### src/rtl/id_fetch_queue_pkg.sv
// Shared definitions for the IF->ID instruction queue.
package id_fetch_queue_pkg;

  localparam int unsigned INST_W      = 32;
  localparam int unsigned DEF_PC_W    = 64;
  localparam int unsigned DEF_FETCH_W = 64;
  localparam int unsigned DEF_DEPTH   = 4;

  localparam int unsigned SLOTS  = DEF_FETCH_W / INST_W;
  localparam int unsigned SLOT_W = (SLOTS > 1) ? $clog2(SLOTS) : 1;
  localparam int unsigned PTR_W  = $clog2(DEF_DEPTH);

  // One queued fetch word with the PC of its first wanted instruction.
  typedef struct packed {
    logic [DEF_PC_W-1:0]    pc;
    logic [DEF_FETCH_W-1:0] word;
  } fq_entry_t;

  // Number of 32-bit instruction slots in a fetch word.
  function automatic int unsigned fq_slots(input int unsigned fetch_w);
    return fetch_w / INST_W;
  endfunction

  // Bit width able to index n items; never below 1 so vectors stay legal.
  function automatic int unsigned fq_idx_w(input int unsigned n);
    return (n > 1) ? $clog2(n) : 1;
  endfunction

endpackage

### src/rtl/id_fetch_queue_fq_store.sv
// Entry storage for the fetch queue: one write port, one async read port.
module fq_store
  import id_fetch_queue_pkg::*;
#(
  parameter int unsigned PC_W    = DEF_PC_W,
  parameter int unsigned FETCH_W = DEF_FETCH_W,
  parameter int unsigned DEPTH   = DEF_DEPTH
) (
  input  logic                       clk,
  input  logic                       we,
  input  logic [fq_idx_w(DEPTH)-1:0] wr_ptr,
  input  logic [PC_W-1:0]            wr_pc,
  input  logic [FETCH_W-1:0]         wr_word,
  input  logic [fq_idx_w(DEPTH)-1:0] rd_ptr,
  output logic [PC_W-1:0]            rd_pc,
  output logic [FETCH_W-1:0]         rd_word
);

  logic [PC_W+FETCH_W-1:0] mem [DEPTH];

  // Write the incoming {pc, word} into the slot at wr_ptr.
  always_ff @(posedge clk) begin
    if (we) mem[wr_ptr] <= {wr_pc, wr_word};
  end

  // Head entry is read combinationally so it is visible the cycle after the write.
  always_comb begin
    {rd_pc, rd_word} = mem[rd_ptr];
  end

endmodule

### src/rtl/id_fetch_queue.sv
// Instruction queue between IF and ID: buffers fetch words and unpacks them
// into one 32-bit instruction per cycle over a valid/ready handshake.
module id_fetch_queue
  import id_fetch_queue_pkg::*;
#(
  parameter int unsigned PC_W    = DEF_PC_W,
  parameter int unsigned FETCH_W = DEF_FETCH_W,
  parameter int unsigned DEPTH   = DEF_DEPTH
) (
  input  logic                     clk,
  input  logic                     rst_n,
  input  logic                     flush,
  input  logic                     in_valid,
  output logic                     in_ready,
  input  logic [PC_W-1:0]          in_pc,
  input  logic [FETCH_W-1:0]       in_word,
  output logic                     out_valid,
  input  logic                     out_ready,
  output logic [PC_W-1:0]          out_pc,
  output logic [INST_W-1:0]        out_inst,
  output logic [$clog2(DEPTH):0]   count
);

  localparam int unsigned N_SLOTS   = fq_slots(FETCH_W);
  localparam int unsigned SLOT_BITS = fq_idx_w(N_SLOTS);
  localparam int unsigned PTR_BITS  = fq_idx_w(DEPTH);
  localparam int unsigned CNT_W     = $clog2(DEPTH) + 1;
  localparam logic [SLOT_BITS-1:0] LAST_SLOT = SLOT_BITS'(N_SLOTS - 1);

  logic [PTR_BITS-1:0]  wr_ptr, rd_ptr;
  logic [SLOT_BITS-1:0] sub, s0, slot;
  logic [PC_W-1:0]      head_pc;
  logic [FETCH_W-1:0]   head_word;
  logic                 push, fire, pop, is_last;

  fq_store #(
    .PC_W    (PC_W),
    .FETCH_W (FETCH_W),
    .DEPTH   (DEPTH)
  ) u_store (
    .clk     (clk),
    .we      (push),
    .wr_ptr  (wr_ptr),
    .wr_pc   (in_pc),
    .wr_word (in_word),
    .rd_ptr  (rd_ptr),
    .rd_pc   (head_pc),
    .rd_word (head_word)
  );

  // Starting slot comes from the PC's byte offset within the fetch word.
  if (N_SLOTS > 1) begin : g_multi_slot
    assign s0 = head_pc[$clog2(FETCH_W/8)-1:2];
  end else begin : g_single_slot
    assign s0 = '0;
  end

  // Handshake, slot selection and presented instruction.
  always_comb begin
    in_ready  = rst_n && (count != CNT_W'(DEPTH));
    out_valid = rst_n && (count != '0) && !flush;
    push      = in_valid && in_ready && !flush;
    slot      = s0 + sub;
    is_last   = (slot == LAST_SLOT);
    fire      = out_valid && out_ready;
    pop       = fire && is_last;
    out_pc    = '0;
    out_inst  = '0;
    if (out_valid) begin
      out_pc   = head_pc + (PC_W'(sub) << 2);
      out_inst = head_word[INST_W*slot +: INST_W];
    end
  end

  // Pointers, occupancy and sub-slot counter; flush clears like reset.
  always_ff @(posedge clk) begin
    if (!rst_n || flush) begin
      wr_ptr <= '0;
      rd_ptr <= '0;
      sub    <= '0;
      count  <= '0;
    end else begin
      if (push) wr_ptr <= wr_ptr + PTR_BITS'(1);
      if (pop) begin
        rd_ptr <= rd_ptr + PTR_BITS'(1);
        sub    <= '0;
      end else if (fire) begin
        sub <= sub + SLOT_BITS'(1);
      end
      if (push && !pop)      count <= count + CNT_W'(1);
      else if (!push && pop) count <= count - CNT_W'(1);
    end
  end

  a_count_bound: assert property (@(posedge clk) disable iff (!rst_n)
    count <= CNT_W'(DEPTH));

  a_push_ready: assert property (@(posedge clk) disable iff (!rst_n)
    push |-> in_ready);

  a_stall_hold: assert property (@(posedge clk) disable iff (!rst_n)
    (out_valid && !out_ready) |=> (!out_valid || ($stable(out_pc) && $stable(out_inst))));

endmodule

### config.mk
export PLATFORM = ihp-sg13g2
export DESIGN_NAME = id_fetch_queue
export DESIGN_NICKNAME = d
export VERILOG_FILES = /design/src/rtl/id_fetch_queue_pkg.sv /design/src/rtl/id_fetch_queue_fq_store.sv /design/src/rtl/id_fetch_queue.sv
export SDC_FILE = /design/constraint.sdc
export NUM_CORES = 1
export LEC_CHECK = 0
export BUFFER_PORTS_ARGS = -buffer_cell sg13g2_buf_2
export CAP_MARGIN = 20
export CORE_AREA = 20 20 327 330
export CTS_CLUSTER_DIAMETER = 30
export DETAILED_ROUTE_END_ITERATION = 16
export DIE_AREA = 0 0 347 350
export GPL_TIMING_DRIVEN = 1
export PLACE_DENSITY = 0.73
export SYNTH_ARGS = -nofsm -noshare
export SYNTH_HDL_FRONTEND = slang
export SYNTH_HIERARCHICAL = 1
export SYNTH_SLANG_ARGS = --single-unit
### constraint.sdc
create_clock -name clk -period 2.3 [get_ports clk]
set_input_delay 0.575 -clock clk [delete_from_list [all_inputs] [get_ports clk]]
set_output_delay 0.575 -clock clk [all_outputs]
set_load 0.01 [all_outputs]
==> results.md <==
- Status: finished with violations
- Failing checks: max-fanout violations, negative setup slack
- Worst min path class: reg -> reg
- Slowest stage delay, CP: between 200 and 250 ps
- Arrival @ worst endpoint: between 2000 and 2500 ps
- WL Metal3: between 40,000 and 50,000 um
- Setup TNS: -28,260 ps
- IO Pins: approximately 230
- Tcrit/Tclk final: 124%
- Synth area leaders: dfrbpq_1 (54%), mux2_1 (20%), mux4_1 (10%), buf_16 (3.6%), buf_8 (1.7%)
- Power Total: ~0.034 W
- RSZ-0062 raised after global routing: true
- Overflow left after global routing: 0
- Global Route Usage Sum: 10.2%
- Metal2 wire length: ~53,000 um
- Post-synth top area share: approximately 54%
- Max Slew Vio Count: 0
- Cts bufs inserted: 188
- Die Y: 350 um
- Worst Clk Skew: approximately 21 ps
- Data required time of the worst path: roughly 1700 ps
- CTS Hold Buffers Added: 0
- CTS tree: built
- Routed vias/inst: around 5.7
- Placed cell areas: approximately 0.053 sq mm
- Cell area after synthesis: between 0.04 and 0.05 sq mm
- DPL Wire Length: ~70,000 um
- Clock tree buffer depth: 4
- Fillcell total: roughly 3,800
- Number of global-route vias before repair: approximately 19,000
- Crit path kind: reg -> out
- Max-fanout violation count: 1
- Startpoint types: register
- Die width: about 350 um
- Period minus WS final: approximately 2800 ps
- Crit. End Element: primary output
- ANT cells: 0
- Fraction of layout cells with a size suffix above 1: between 20% and 30%
- Worst slew pin tran: roughly 330 ps
- Setup WS pre-CTS: -159 ps
- Largest net degree at the start of global routing: 17
- CP bufs+invs: 8
- Crit path cell chain: buf_16 -> buf_8 -> mux4_1 -> nand4_1 -> buf_4 -> nor3_2 -> buf_8 -> buf_1 -> buf_8 -> nand4_1 -> buf_4 -> or3_1 -> a21oi_2 -> buf_2
- Unique cell type count in the Yosys netlist: 35
- Vias: approximately 17,000
- Initial drt markers: between 700 and 800
- Post-DR wirelength/cell: roughly 32 um
- Yosys synthesis warning count: 4
- Seq/Total Area, Yosys: 54.5%
- Die ar.: ~0.12 sq mm
- Reg clk slew, reported paths: around 20 ps
- Commonest cells after routing, fill and taps aside: tiehi (520), dfrbpq_1 (519), mux2_1 (515), buf_2 (304), buf_16 (214)
- Critical path's top delay family: buffers and inverters
- Drt total wl: between 90,000 and 100,000 um
- Finished layout cell area: 0.0646 sq mm
- Peak VDD IR: 13.4 mV
- Slew HR: roughly 87%
- CTS H-tree lvls: 5
- Final hold vios: 0
- Rows: 81
- Final setup viols: 90
- Crit path max-delay cell type: mux4_1
- Initial antenna violation count: 0
- 1st-pass router iterations: 5
- Cells after Synth: around 1,700
- #FFs+latches synth: between 500 and 600
- Most common cell after layout, fill and taps aside: tiehi
- Root Buffer: buf_16
- Most used cell, CP: buf_8
- Port bufs: 233
- Top FF cell, synth: dfrbpq_1
- Metal4 routed WL: 2220 um
- Pwr Density: between 500 and 600 mW/mm^2
- Core Area: approximately 0.094 sq mm
- Mapped Avg Cell Area: roughly 27 sq um
- Yosys top cell by area: dfrbpq_1
- Initial Utilization: 49.8%
- Routability Congestion: between 0.5 and 0.6
- Antenna violation net count after detailed routing: 0
- Area delta synth->final: 38.2%
- P_leak: roughly 2500 nW
- Max-cap violation count: 0
- Clock Sinks: 520
- First-pass GRT wire length: between 100,000 and 150,000 um
- # DRC: 0
- Total number of tap cells: 0
- Final WS setup: -543 ps
- Nets: 3,022
- Fmax: roughly 0.35 GHz
- Clock insertion delay at the later pin of the skew report: about 400 ps
- CP Max Fanout: 8
## metrics by stage
stage | hold slack, ps | utilization [%] | cells
2_1_floorplan | 298 | - | 2232
3_3_place_gp | 308 | 56.1 | 2647
3_5_place_dp | 309 | 56.1 | 2647
4_1_cts | 316 | 68.6 | 2982
5_1_grt | 283 | 68.8 | 2991
6_report | 313 | 68.8 | 2991
## final cells by class
type                       count  area (sq um)  share of cell area (%)
multi-input combinational   1038         18500                    28.7
clock buffer                 225          9710                    15.0
inverter                      22           127                   0.197
tie                          520          3770                    5.84
clock inverter                67           488                   0.756
timing repair buffer         599          6490                    10.0
sequential                   520         25500                    39.4
## sequential cells by signal, indices dropped and copies added, names as in the netlist
| signal | count |
|---|---|
| sub | 1 |
| wr_ptr | 2 |
| rd_ptr | 2 |
| u_store/mem | 512 |
| count | 3 |
## metal layers
layer / track usage, % / part of all wire, % / up-vias
Metal4: 0.216 / 2.3 / 0
Metal5: 0 / 0 / -
Metal1: - / - / 8845
Metal2: 25.5 / 55 / 7980
Metal3: 16.2 / 43 / 306
## path summary, 6_finish.rpt
path	cells after the start	slack [ps]	endpoint	from
setup reg to reg	13	410	count[1]	rd_ptr[0]
setup / recovery	14	-540	out_pc[27]	rd_ptr[0]
hold / removal	1	310	u_store/mem[2][17]	u_store/mem[2][17]
hold reg to reg	1	310	u_store/mem[2][17]	u_store/mem[2][17]
## cells in the mapped netlist (22+ instances only)
master and n:
nand3_1 27, dfrbpq_1 520, nand2_1 87, or3_1 22, buf_8 34, nand4_1 23
o21ai_1 26, mux4_1 128, buf_16 37, nor2_1 46, buf_1 27, a21oi_1 63
mux2_1 515
## timing repair
| action | 4_1_cts | 5_1_grt |
|---|---|---|
| setup buffers | 46 | 11 |
| pin swaps | 72 | 36 |
| resized for setup | 204 | 19 |
| setup endpoints to repair | 93 | 95 |
| hold endpoints to repair | 0 | 0 |
## cell families after synthesis
| kind of cell | after synthesis | share of synthesized area [%] |
|---|---|---|
| XOR/XNOR | 38 | 1.18 |
| flip-flops | 520 | 54.5 |
| other | 2 | 0.0310 |
| multiplexers | 643 | 30.4 |
| AND/OR/NAND/NOR | 265 | 5.23 |
| AO/OA/AOI/OAI | 92 | 1.81 |
| buffers and inverters | 154 | 6.83 |
## where the power goes
group	total (W)	switching, W	internal, W
clock network	0.0181	0.00451	0.0136
registers	0.0134	0.000259	0.0132
logic	0.00210	0.000943	0.00116
total	0.0337	0.00571	0.0279
(Power assumes the default switching activity.)
